$ cat src/rtl/pipe_pkg.sv
// pipe_pkg: default widths and control-bit positions shared by pipeline stage registers
package pipe_pkg;
  localparam int DEF_DATA_W = 16;
  localparam int DEF_CTRL_W = 9;
  localparam int DEF_RD_W = 4;
  localparam int REGDST = 0;
  localparam int BRANCH = 1;
  localparam int MEMTOREG = 2;
  localparam int ALUSRC = 3;
  localparam int REGWRITE = 4;
  localparam int BRANCHREG = 5;
  localparam int PCS = 6;
  localparam int HLT = 7;
  localparam int LB = 8;
endpackage

$ cat src/rtl/pipe_stage_reg_if.sv
// pipe_stage_reg_if: valid/ready upstream and downstream bundle of a pipeline stage register
interface pipe_stage_reg_if
  import pipe_pkg::*;
#(
  parameter int DATA_W = DEF_DATA_W,
  parameter int CTRL_W = DEF_CTRL_W,
  parameter int RD_W = DEF_RD_W
);
  logic in_valid;
  logic in_ready;
  logic [CTRL_W-1:0] in_ctrl;
  logic [RD_W-1:0] in_rd;
  logic [DATA_W-1:0] in_data;
  logic flush;
  logic out_valid;
  logic out_ready;
  logic [CTRL_W-1:0] out_ctrl;
  logic [RD_W-1:0] out_rd;
  logic [DATA_W-1:0] out_data;
  logic [1:0] occupancy;
  modport master (
    output in_valid, in_ctrl, in_rd, in_data, flush, out_ready,
    input in_ready, out_valid, out_ctrl, out_rd, out_data, occupancy
  );
  modport slave (
    input in_valid, in_ctrl, in_rd, in_data, flush, out_ready,
    output in_ready, out_valid, out_ctrl, out_rd, out_data, occupancy
  );
endinterface

$ cat src/rtl/pipe_entry.sv
// pipe_entry: one valid+ctrl+rd+data slot; fields are forced to zero whenever the slot is empty
module pipe_entry #(
  parameter int DATA_W = 16,
  parameter int CTRL_W = 9,
  parameter int RD_W = 4
) (
  input  logic              clk,
  input  logic              rst,
  input  logic              load,
  input  logic              clr,
  input  logic              d_valid,
  input  logic [CTRL_W-1:0] d_ctrl,
  input  logic [RD_W-1:0]   d_rd,
  input  logic [DATA_W-1:0] d_data,
  output logic              valid,
  output logic [CTRL_W-1:0] ctrl,
  output logic [RD_W-1:0]   rd,
  output logic [DATA_W-1:0] data
);
  always_ff @(posedge clk) begin
    if (rst || clr) begin
      valid <= 1'b0;
      ctrl <= '0;
      rd <= '0;
      data <= '0;
    end else if (load) begin
      valid <= d_valid;
      ctrl <= d_valid ? d_ctrl : '0;
      rd <= d_valid ? d_rd : '0;
      data <= d_valid ? d_data : '0;
    end
  end
endmodule

$ cat src/rtl/pipe_stage_reg.sv
// pipe_stage_reg: flushable valid/ready pipeline register; PIPE_STAGE_SKID_EN adds a skid entry and registered in_ready
module pipe_stage_reg
  import pipe_pkg::*;
#(
  parameter int DATA_W = DEF_DATA_W,
  parameter int CTRL_W = DEF_CTRL_W,
  parameter int RD_W = DEF_RD_W
) (
  input logic clk,
  input logic rst,
  pipe_stage_reg_if.slave bus
);
  logic accept, rel, head_valid, head_load, hd_valid;
  logic [CTRL_W-1:0] hd_ctrl;
  logic [RD_W-1:0] hd_rd;
  logic [DATA_W-1:0] hd_data;
  assign accept = bus.in_valid && bus.in_ready;
  assign rel = head_valid && bus.out_ready;
  assign head_load = !head_valid || rel;
  assign bus.out_valid = head_valid;
`ifdef PIPE_STAGE_SKID_EN
  logic skid_valid;
  logic [CTRL_W-1:0] skid_ctrl;
  logic [RD_W-1:0] skid_rd;
  logic [DATA_W-1:0] skid_data;
  assign bus.in_ready = !skid_valid && !rst;
  assign bus.occupancy = 2'(head_valid) + 2'(skid_valid);
  // a held skid entry always refills the head before any new input
  always_comb begin
    hd_valid = skid_valid || accept;
    hd_ctrl = skid_valid ? skid_ctrl : bus.in_ctrl;
    hd_rd = skid_valid ? skid_rd : bus.in_rd;
    hd_data = skid_valid ? skid_data : bus.in_data;
  end
  pipe_entry #(.DATA_W(DATA_W), .CTRL_W(CTRL_W), .RD_W(RD_W)) u_skid (
    .clk(clk),
    .rst(rst),
    .load(accept && head_valid && !rel),
    .clr(bus.flush || rel),
    .d_valid(1'b1),
    .d_ctrl(bus.in_ctrl),
    .d_rd(bus.in_rd),
    .d_data(bus.in_data),
    .valid(skid_valid),
    .ctrl(skid_ctrl),
    .rd(skid_rd),
    .data(skid_data)
  );
`else
  assign bus.in_ready = !rst && (!head_valid || bus.out_ready);
  assign bus.occupancy = {1'b0, head_valid};
  always_comb begin
    hd_valid = accept;
    hd_ctrl = bus.in_ctrl;
    hd_rd = bus.in_rd;
    hd_data = bus.in_data;
  end
`endif
  pipe_entry #(.DATA_W(DATA_W), .CTRL_W(CTRL_W), .RD_W(RD_W)) u_head (
    .clk(clk),
    .rst(rst),
    .load(head_load),
    .clr(bus.flush),
    .d_valid(hd_valid),
    .d_ctrl(hd_ctrl),
    .d_rd(hd_rd),
    .d_data(hd_data),
    .valid(head_valid),
    .ctrl(bus.out_ctrl),
    .rd(bus.out_rd),
    .data(bus.out_data)
  );
endmodule

$ cat src/flat_wrapper.sv
// flat-port wrapper written by rule: the top's interface ports become plain ports
module pipe_stage_reg_flat import pipe_pkg::*;
#(
  parameter int DATA_W = DEF_DATA_W,
  parameter int CTRL_W = DEF_CTRL_W,
  parameter int RD_W = DEF_RD_W
)
  (clk, rst, bus_in_valid, bus_in_ctrl, bus_in_rd, bus_in_data, bus_flush, bus_out_ready, bus_in_ready, bus_out_valid, bus_out_ctrl, bus_out_rd, bus_out_data, bus_occupancy);
  pipe_stage_reg_if #(.DATA_W(DATA_W), .CTRL_W(CTRL_W), .RD_W(RD_W)) bus_i ();
  input logic clk;
  input logic rst;
  input wire logic [$bits(bus_i.in_valid)-1:0] bus_in_valid;
  input wire logic [$bits(bus_i.in_ctrl)-1:0] bus_in_ctrl;
  input wire logic [$bits(bus_i.in_rd)-1:0] bus_in_rd;
  input wire logic [$bits(bus_i.in_data)-1:0] bus_in_data;
  input wire logic [$bits(bus_i.flush)-1:0] bus_flush;
  input wire logic [$bits(bus_i.out_ready)-1:0] bus_out_ready;
  output wire logic [$bits(bus_i.in_ready)-1:0] bus_in_ready;
  output wire logic [$bits(bus_i.out_valid)-1:0] bus_out_valid;
  output wire logic [$bits(bus_i.out_ctrl)-1:0] bus_out_ctrl;
  output wire logic [$bits(bus_i.out_rd)-1:0] bus_out_rd;
  output wire logic [$bits(bus_i.out_data)-1:0] bus_out_data;
  output wire logic [$bits(bus_i.occupancy)-1:0] bus_occupancy;
  assign bus_i.in_valid = bus_in_valid;
  assign bus_i.in_ctrl = bus_in_ctrl;
  assign bus_i.in_rd = bus_in_rd;
  assign bus_i.in_data = bus_in_data;
  assign bus_i.flush = bus_flush;
  assign bus_i.out_ready = bus_out_ready;
  assign bus_in_ready = bus_i.in_ready;
  assign bus_out_valid = bus_i.out_valid;
  assign bus_out_ctrl = bus_i.out_ctrl;
  assign bus_out_rd = bus_i.out_rd;
  assign bus_out_data = bus_i.out_data;
  assign bus_occupancy = bus_i.occupancy;
  pipe_stage_reg #(.DATA_W(DATA_W), .CTRL_W(CTRL_W), .RD_W(RD_W)) u_core (.clk(clk), .rst(rst), .bus(bus_i));
endmodule
$ cat config.mk
export PLATFORM = asap7
export DESIGN_NAME = pipe_stage_reg_flat
export DESIGN_NICKNAME = d
export VERILOG_FILES = /design/src/rtl/pipe_pkg.sv /design/src/rtl/pipe_stage_reg_if.sv /design/src/rtl/pipe_entry.sv /design/src/rtl/pipe_stage_reg.sv /design/src/flat_wrapper.sv
export SDC_FILE = /design/constraint.sdc
export NUM_CORES = 1
export LEC_CHECK = 0
export BUFFER_PORTS_ARGS = -buffer_cell BUFx2_ASAP7_75t_R
export CORE_MARGIN = 1.5
export CORE_UTILIZATION = 25
export CORNER = WC
export DETAILED_ROUTE_END_ITERATION = 16
export PLACE_DENSITY = 0.57
export SETUP_SLACK_MARGIN = 30.0
export SLEW_MARGIN = 15
export SYNTH_ARGS = -nofsm -noshare
export SYNTH_HDL_FRONTEND = slang
export SYNTH_HIERARCHICAL = 1
export SYNTH_MINIMUM_KEEP_SIZE = 0
export SYNTH_SLANG_ARGS = --single-unit
$ cat constraint.sdc
# times in ps, capacitances in fF
create_clock -name clk -period 620 [get_ports clk]
set_clock_uncertainty 20 [all_clocks]
set_input_delay 62 -clock clk [delete_from_list [all_inputs] [get_ports clk]]
set_output_delay 62 -clock clk [all_outputs]
set_load 2 [all_outputs]
==> flow_summary.yaml, run 1 <==
status:
  status: "complete, no violations"
synthesis:
  synth_top_cell_area_share: 0.414
  syn_nets: 207
  synthesis.area_um2: 21.1
  synth_area_per_cell_um2: 0.122
  synthTopCellsByArea: "DFFHQNx1 (41%), OA21x2 (15%), NOR2x1 (13%), AND3x1 (12%), INVx1 (6.2%)"
  yosysSeqAreaShare: 0.414
  ys_warn_count: 34
  synth_cell_type_count: 13
  yosys.area.top_type: "DFFHQNx1"
  postSynthCellCount: 173
  ys_seq_elements: 30
final_layout:
  stdcell_count: 298
  fin_nets: 267
  antenna_cells: 0
  n_fill_cell: 441
  design_area_um2: 26.6
  final_util: 0.325
  regArea_um2: 8.75
  syn2layout_area_growth_pct: 25.6
  drive_gt1_frac: 0.478
  multi_input_area_um2: 8.70
route:
  totalWireLength_um: 455
  vias: 1505
  first_pass_iters: 2
  drtIter0Drc: 17
  viasPerCell: 5.05
  wire_per_inst_um: 1.53
  ant_nets: 0
  drc: 0
sta:
  hold_slack_ps: 20.4
  relSlewSlack: 0.494
  drv_slew: 0
  setup_ws_ps: 168
  rsz0062_at_grt: "false"
  finalHoldViolations: 0
  fin_tns_setup_ps: 0
  setup_viol: 0
  timing.final.crit_share: 0.729
  worstMarginPinSlew_ps: 162
  fmax_mhz: 2210
  min_period_ps: 452
global_route:
  grt_use_total: 0.0369
  grt_max_degree: 41
  overflow: 0
  grt_pass1_vias: 1540
  grt_first_pass_wirelength_um: 706
clocking:
  cts_setup_buffers: 0
  cts_tree: "built"
  holdBufCountCts: 0
  numCtsBuffers: 5
  clock-sinks: 30
  clk_pin_slew_ps: 44
  post_cts_resized: 0
  cts_buffer_depth: 2
  h-tree-depth: 2
  clockRootBuffer: "BUFx2"
  clkLatencyLatePin_ps: 73
pwr:
  swShare: 0.245
  vdd_drop_max_uv: 675
  combPwrFrac: 0.131
  p_seq_frac: 0.579
  power_leakage_nw: 347
  power_mw: 0.0803
  intPower_mw: 0.0602
  pwr-share-clk: 0.290
  p_switching_mw: 0.0197
  powerDensity_nw_per_um2: 3020
die:
  die_h_um: 12.2
  rows: 33
  die-area_um2: 149
  core_um2: 81.8
  initial_core_util: 0.258
  io_pins: 67
  die_w_um: 12.2
setup_path:
  reg2reg_depth: 6
  path_class: "flop to flop"
  crit_fanout: 40
  cp-start-kind: "flop"
  r2r_setup_slack_ps: 168
  worstPathArrival_ps: 487
  critical_path.reg2reg.endpoint: "u_core/u_head/ctrl[3]"
  endpoint_kind: "flop"
  timing.critical_path.required_ps: 654
  setup.worst_path.start: "u_core/u_head/valid"
  cp-endpoint: "u_core/u_head/ctrl[3]"
  reg2reg_from: "u_core/u_head/valid"
placed_design:
  dp_worst_setup_slack_ps: 182
  port_buffers: 65
  hpwl_um: 337
  dp.cells: 290
  dpl_cell_area_um2: 25.8
  globalplace.congestion: 0.495
worst_hold_path:
  holdCritPathClass: "input pin to flop"
run:
  cap_violations: 0
worst min-delay path by stage:
stage | start | to | slack [ps] | cells past startpoint
final | bus_in_ctrl[1] | u_core/u_head/ctrl[1] | 20 | 3
after global routing | bus_in_ctrl[7] | u_core/u_head/ctrl[7] | 13 | 3
after CTS | bus_in_ctrl[7] | u_core/u_head/ctrl[7] | 18 | 3
after detailed placement | u_core/u_head/rd[1] | u_core/u_head/rd[1] | 89 | 2
after global placement | u_core/u_head/valid | u_core/u_head/valid | 89 | 2
after floorplan | bus_in_ctrl[0] | u_core/u_head/ctrl[0] | 80 | 2
worst max-delay path, stage by stage, from the launching register on:
cell      delay, ps
DFFHQNx1         91
INVx1            29
INVx2            19
OR2x2            84
BUFx6f           78
AND3x1           56
OA21x2           32
cell usage after synthesis:
master    count
NOR2x1       31
OA21x2       31
DFFHQNx1     30
INVx1        30
AND3x1       29
BUFx2         8
BUFx12f       4
BUFx6f        4
INVx2         2
AND2x2        1
OA211x2       1
OR2x2         1
TIELOx1       1
placed cells by master, fill, tap and decap left out:
cell type,instances
AND2x2,1
AND3x1,29
BUFx2,71
BUFx4f,2
BUFx6f,2
DFFHQNx1,30
INVx1,30
INVx2,2
NOR2x1,31
OA211x2,1
OA21x2,31
OR2x2,1
TIELOx1,1
power groups by stage:
stage	Sequential, mW	Combinational, mW	Clock (mW)
floorplan	0.0483	0.00709	0
global placement	0.0484	0.0104	0
detailed placement	0.0484	0.0104	0
CTS	0.0464	0.0104	0.0242
global route	0.0465	0.0112	0.0255
finish	0.0464	0.0106	0.0233
flip-flops by register name, indices dropped and copies added (netlist names):
register / count
u_core/u_head/data: 16
u_core/u_head/ctrl: 9
u_core/u_head/rd: 4
u_core/u_head/valid: 1
area by class of cell:
cell class,instances,area share
Tie cell,1,0.00165
Timing Repair Buffer,69,0.197
Inverter,32,0.0538
Tap cell,66,0.0725
Sequential cell,30,0.329
Multi-Input combinational cell,94,0.328
Clock buffer,6,0.0181
per-layer routing:
metal / track usage / wire length (µm)
M7: 0 / 0
M4: 0.0263 / 54
M2: 0.0744 / 181
M3: 0.0639 / 187
M6: 0 / 0
M5: 0.0186 / 31
kinds of logic (layout without fill, tap and decap cells):
family	count (synthesis)	after routing	synth area share
AO/OA/AOI/OAI	32	32	0.155
flip-flops	30	30	0.414
other	1	1	0.00207
AND/OR/NAND/NOR	62	62	0.257
buffers and inverters	48	107	0.172
No activity file was read; power rests on OpenSTA's default activity.
==> run 2, diff against run 1 <==
==> constraint.sdc (replaced) <==
# times in ps, capacitances in fF
create_clock -name clk -period 445 [get_ports clk]
set_clock_uncertainty 20 [all_clocks]
set_input_delay 44.5 -clock clk [delete_from_list [all_inputs] [get_ports clk]]
set_output_delay 44.5 -clock clk [all_outputs]
set_load 2 [all_outputs]
==> run 2 against run 1 <==
Compared with the run above:
- die area unchanged
- total power up 53%
- count of clock-buffer cells in the layout up 2
- first-iteration DRC count up 5.9%
- register-to-register slack worse by 110 ps
- highest routed layer unchanged
- combinational power up 65%
- sequential power up 39%
==> flow_summary.yaml, run 2 (synthesis results as in run 1) <==
clocking:
  numCtsBuffers: 5
  post_cts_resized: 0
  clockRootBuffer: "BUFx2"
  clock-sinks: 30
  h-tree-depth: 2
  clkLatencyLatePin_ps: 74
  clk_pin_slew_ps: 47
  cts_buffer_depth: 2
  cts_tree: "built"
setup_path:
  endpoint_kind: "flop"
  crit_chain: "INVx1 > INVx2 > OR2x2 > BUFx3 > AND3x1 > OA21x2"
  timing.critical_path.buf_inv: 3
  max_stage_delay_ps: 92
  worstPathArrival_ps: 425
  path_class: "flop to flop"
  timing.critical_path.required_ps: 480
  crit_fanout: 29
  r2r_setup_slack_ps: 54
  cp_slowest_cell: "DFFHQNx1"
  reg2reg_from: "u_core/u_head/valid"
  critical_path.reg2reg.endpoint: "u_core/u_head/data[7]"
  cp-start-kind: "flop"
  reg2reg_depth: 6
  path_delay_family: "buffers and inverters"
final_layout:
  final_common_cell: "BUFx2"
  largest_reg_flops: 16
  n_fill_cell: 437
  drive_gt1_frac: 0.538
  top_register: "u_core/u_head/data"
  design_area_um2: 28.7
  reg_top3: "u_core/u_head/data: 16 flops, u_core/u_head/ctrl: 9 flops, u_core/u_head/rd: 4 flops"
  syn2layout_area_growth_pct: 35.7
  mostFrequentLayoutCells: "BUFx2 (99), OA21x2 (31), NOR2x1 (31)"
  antenna_cells: 0
  fin_nets: 295
sta:
  drv_slew: 0
  fmax_mhz: 2560
  relSlewSlack: 0.484
  setup_viol: 0
  timing.final.crit_share: 0.878
  worstMarginPinSlew_ps: 165
  fin_tns_setup_ps: 0
  rsz0062_at_grt: "false"
  min_period_ps: 391
  finalHoldViolations: 0
  setup_ws_ps: 54.2
  hold_slack_ps: 2.91
route:
  viasPerCell: 5.00
  route.m4.wl_um: 39
  highest_layer: "M5"
  m2Wirelength_um: 206
  wire_per_inst_um: 1.45
  ant_nets: 0
  totalWireLength_um: 476
  drc: 0
  m3_length_um: 193
  drtIter0Drc: 18
  vias: 1639
  first_pass_iters: 2
placed_design:
  dpl_cell_area_um2: 25.9
  dp_worst_setup_slack_ps: 63.6
  port_buffers: 65
  globalplace.congestion: 0.495
  hpwl_um: 339
worst_hold_path:
  min-delay-start: "bus_flush"
  holdPathStages: 3
  hold_path_end: "u_core/u_head/rd[2]"
  holdCritPathClass: "input pin to flop"
global_route:
  overflow: 0
  grt_pass1_vias: 1632
  grt_max_degree: 32
  grt_use_total: 0.0385
  grt_first_pass_wirelength_um: 727
run:
  cap_violations: 0
pwr:
  power_mw: 0.122
  powerDensity_nw_per_um2: 4270
  vdd_drop_max_uv: 719
  power_leakage_nw: 372
die:
  io_pins: 67
  die_w_um: 12.2
  core_um2: 81.8
  initial_core_util: 0.258
  rows: 33
  die_h_um: 12.2
  die-area_um2: 149
status:
  status: "complete, no violations"
==> run 2: changes by cell type in the layout (fill, tap and decap cells not counted), sizes merged <==
cell,previous run,this run
BUF,75,105
==> run 2: worst register-to-register path, stage by stage (launching register included) <==
cell	delay (ps)
DFFHQNx1	92
INVx1	29
INVx2	19
OR2x2	31
BUFx3	72
AND3x1	76
OA21x2	33
==> run 2: worst max-delay path by stage <==
stage	startpoint	endpoint	slack [ps]	cells after the start
6_report	u_core/u_head/valid	u_core/u_head/data[7]	54	6
5_1_grt	u_core/u_head/valid	u_core/u_head/data[7]	39	6
4_1_cts	u_core/u_head/valid	u_core/u_head/data[7]	56	5
3_5_place_dp	u_core/u_head/valid	u_core/u_head/data[7]	64	6
2_1_floorplan	u_core/u_head/valid	u_core/u_head/valid	88	7
3_3_place_gp	u_core/u_head/valid	u_core/u_head/data[8]	67	5
==> run 2: metrics by stage <==
stage               instances   util
floorplan                 173      -
global placement          291  0.316
detailed placement        291  0.316
CTS                       319  0.343
global route              328  0.351
finish                    328  0.351
==> run 2: layout make-up <==
type	count	area (µm²)	share of cell area
sequential	30	8.75	0.305
multi-input combinational	94	8.70	0.304
timing repair buffer	97	7.12	0.248
tap	66	1.92	0.0671
inverter	32	1.43	0.0498
clock buffer	8	0.714	0.0249
tie	1	0.0437	0.00153
==> run 2: metal layers <==
layer | track usage | vias to the layer above
M5 | 0.0222 | 0
M6 | 0 | 0
M4 | 0.0221 | 41
M3 | 0.0639 | 87
M2 | 0.0829 | 805
M7 | 0 | -
M1 | - | 706
==> run 2: power breakdown <==
| part | leakage, nW | switching, mW | total [mW] | internal (mW) |
|---|---|---|---|---|
| clock | 10.4 | 0.0218 | 0.0403 | 0.0185 |
| sequential | 76.6 | 0.000763 | 0.0647 | 0.0638 |
| combinational | 285 | 0.00720 | 0.0175 | 0.0100 |
| total | 372 | 0.0298 | 0.122 | 0.0923 |
==> run 2: repair_timing <==
action | in CTS | in global routing
hold buffers | 20 | 9
endpoints found under the setup margin | 0 | 0
setup buffers | 0 | 0
endpoints found under the hold margin | 20 | 9
==> run 3, diff against run 2 <==
==> constraint.sdc (replaced) <==
# times in ps, capacitances in fF
create_clock -name clk -period 505 [get_ports clk]
set_clock_uncertainty 20 [all_clocks]
set_input_delay 50.5 -clock clk [delete_from_list [all_inputs] [get_ports clk]]
set_output_delay 50.5 -clock clk [all_outputs]
set_load 2 [all_outputs]
==> run 3 against run 2 <==
Compared with the run above:
- wire length down 2.1%
- fmax down 2.6%
- worst setup slack better by 49 ps
- first-iteration DRC count down 28%
- clock power down 7.2%
- largest cell class unchanged
==> flow_summary.yaml, run 3 (synthesis results as in run 1) <==
final_layout:
  stdcell_count: 300
  design_area_um2: 26.7
  drive_gt1_frac: 0.483
  largest_reg_flops: 16
  reg_top3: "u_core/u_head/data: 16 flops, u_core/u_head/ctrl: 9 flops, u_core/u_head/rd: 4 flops"
  mostFrequentLayoutCells: "BUFx2 (71), OA21x2 (31), NOR2x1 (31)"
  syn2layout_area_growth_pct: 26.4
  top_register: "u_core/u_head/data"
  antenna_cells: 0
  fin_nets: 267
  final_common_cell: "BUFx2"
  n_fill_cell: 437
setup_path:
  path_delay_family: "buffers and inverters"
  timing.critical_path.required_ps: 537
  crit_fanout: 20
  timing.critical_path.buf_inv: 3
  path_class: "flop to flop"
  max_stage_delay_ps: 93
  endpoint_kind: "flop"
  cp-start-kind: "flop"
  crit_chain: "INVx1 > INVx2 > OR2x2 > BUFx3 > AND3x1 > OA21x2"
  worstPathArrival_ps: 433
  cp_slowest_cell: "DFFHQNx1"
clocking:
  numCtsBuffers: 5
  cts_setup_buffers: 0
  cts_tree: "built"
  cts_buffer_depth: 2
  clkLatencyLatePin_ps: 75
  clk_pin_slew_ps: 47
  clockRootBuffer: "BUFx2"
  clock-sinks: 30
  post_cts_resized: 0
  h-tree-depth: 2
  holdBufCountCts: 0
sta:
  worstMarginPinSlew_ps: 166
  relSlewSlack: 0.480
  setup_viol: 0
  fin_tns_setup_ps: 0
  finalHoldViolations: 0
  drv_slew: 0
  min_period_ps: 401
  setup_ws_ps: 104
  rsz0062_at_grt: "false"
  timing.final.crit_share: 0.795
  fmax_mhz: 2490
die:
  die-area_um2: 149
  io_pins: 67
  die_w_um: 12.2
  core_um2: 81.8
  die_h_um: 12.2
  initial_core_util: 0.258
  rows: 33
route:
  vias: 1552
  drc: 0
  totalWireLength_um: 466
  drtIter0Drc: 13
  m3_length_um: 188
  ant_nets: 0
  first_pass_iters: 2
  route.m4.wl_um: 51
  wire_per_inst_um: 1.55
  viasPerCell: 5.17
  m2Wirelength_um: 192
placed_design:
  dp_worst_setup_slack_ps: 114
  globalplace.congestion: 0.494
  dpl_cell_area_um2: 26.0
  hpwl_um: 356
  dp.cells: 292
  port_buffers: 65
pwr:
  combPwrFrac: 0.119
  pwr-share-clk: 0.349
  p_seq_frac: 0.532
  intPower_mw: 0.0816
  p_switching_mw: 0.0252
  powerDensity_nw_per_um2: 4010
  power_leakage_nw: 350
  vdd_drop_max_uv: 787
  swShare: 0.235
global_route:
  grt_pass1_vias: 1544
  overflow: 0
  grt_use_total: 0.0390
  grt_first_pass_wirelength_um: 743
  grt_max_degree: 31
status:
  status: "complete, no violations"
worst_hold_path:
  holdCritPathClass: "input pin to flop"
run:
  cap_violations: 0
==> run 3: cell count changes in the layout (fill, tap and decap cells not counted), sizes merged <==
cell / delta
BUF: -28
==> run 3: final cells by class <==
type	instances	area [µm²]	area share
tie	1	0.0437	0.00164
inverter	32	1.43	0.0535
clock buffer	8	0.758	0.0284
tap	66	1.92	0.0720
multi-input combinational	94	8.70	0.326
sequential	30	8.75	0.327
timing repair buffer	69	5.12	0.191
==> run 3: worst register-to-register path, stage delays in order (launching register included) <==
cell and delay (ps):
DFFHQNx1 93, INVx1 31, INVx2 19, OR2x2 53, BUFx3 74, AND3x1 58
OA21x2 32
==> run 3: worst paths after layout <==
check | from | to | slack (ps) | cells past startpoint
worst max-delay path | u_core/u_head/valid | u_core/u_head/data[3] | 104 | 6
worst min-delay path | bus_in_ctrl[1] | u_core/u_head/ctrl[1] | 7 | 3
worst max register to register | u_core/u_head/valid | u_core/u_head/data[3] | 104 | 6
worst min register to register | u_core/u_head/data[4] | u_core/u_head/data[4] | 88 | 2
==> run 3: per-layer routing <==
layer	vias to the layer above	share of wire	global-route usage
M6	0	0	0
M2	762	0.41	0.0816
M3	102	0.40	0.0678
M4	38	0.11	0.0250
M5	0	0.073	0.0189
M1	650	-	-
M7	-	0	0
==> run 3: power by group through the flow <==
stage / combinational (mW) / clock [mW] / sequential, mW
floorplan: 0.00865 / 0 / 0.0593
global placement: 0.0129 / 0 / 0.0594
detailed placement: 0.0129 / 0 / 0.0594
CTS: 0.0130 / 0.0384 / 0.0570
global route: 0.0135 / 0.0399 / 0.0570
finish: 0.0127 / 0.0374 / 0.0570
==> run 3: per-stage QoR <==
| stage | hold slack [ps] | power (mW) | utilization |
|---|---|---|---|
| 6_report | 6.88 | 0.107 | 0.327 |
| 3_5_place_dp | 88.2 | 0.0723 | 0.317 |
| 3_3_place_gp | 88.5 | 0.0723 | 0.317 |
| 5_1_grt | 0.579 | 0.110 | 0.327 |
| 4_1_cts | 3.54 | 0.108 | 0.327 |
| 2_1_floorplan | 68.1 | 0.0679 | - |
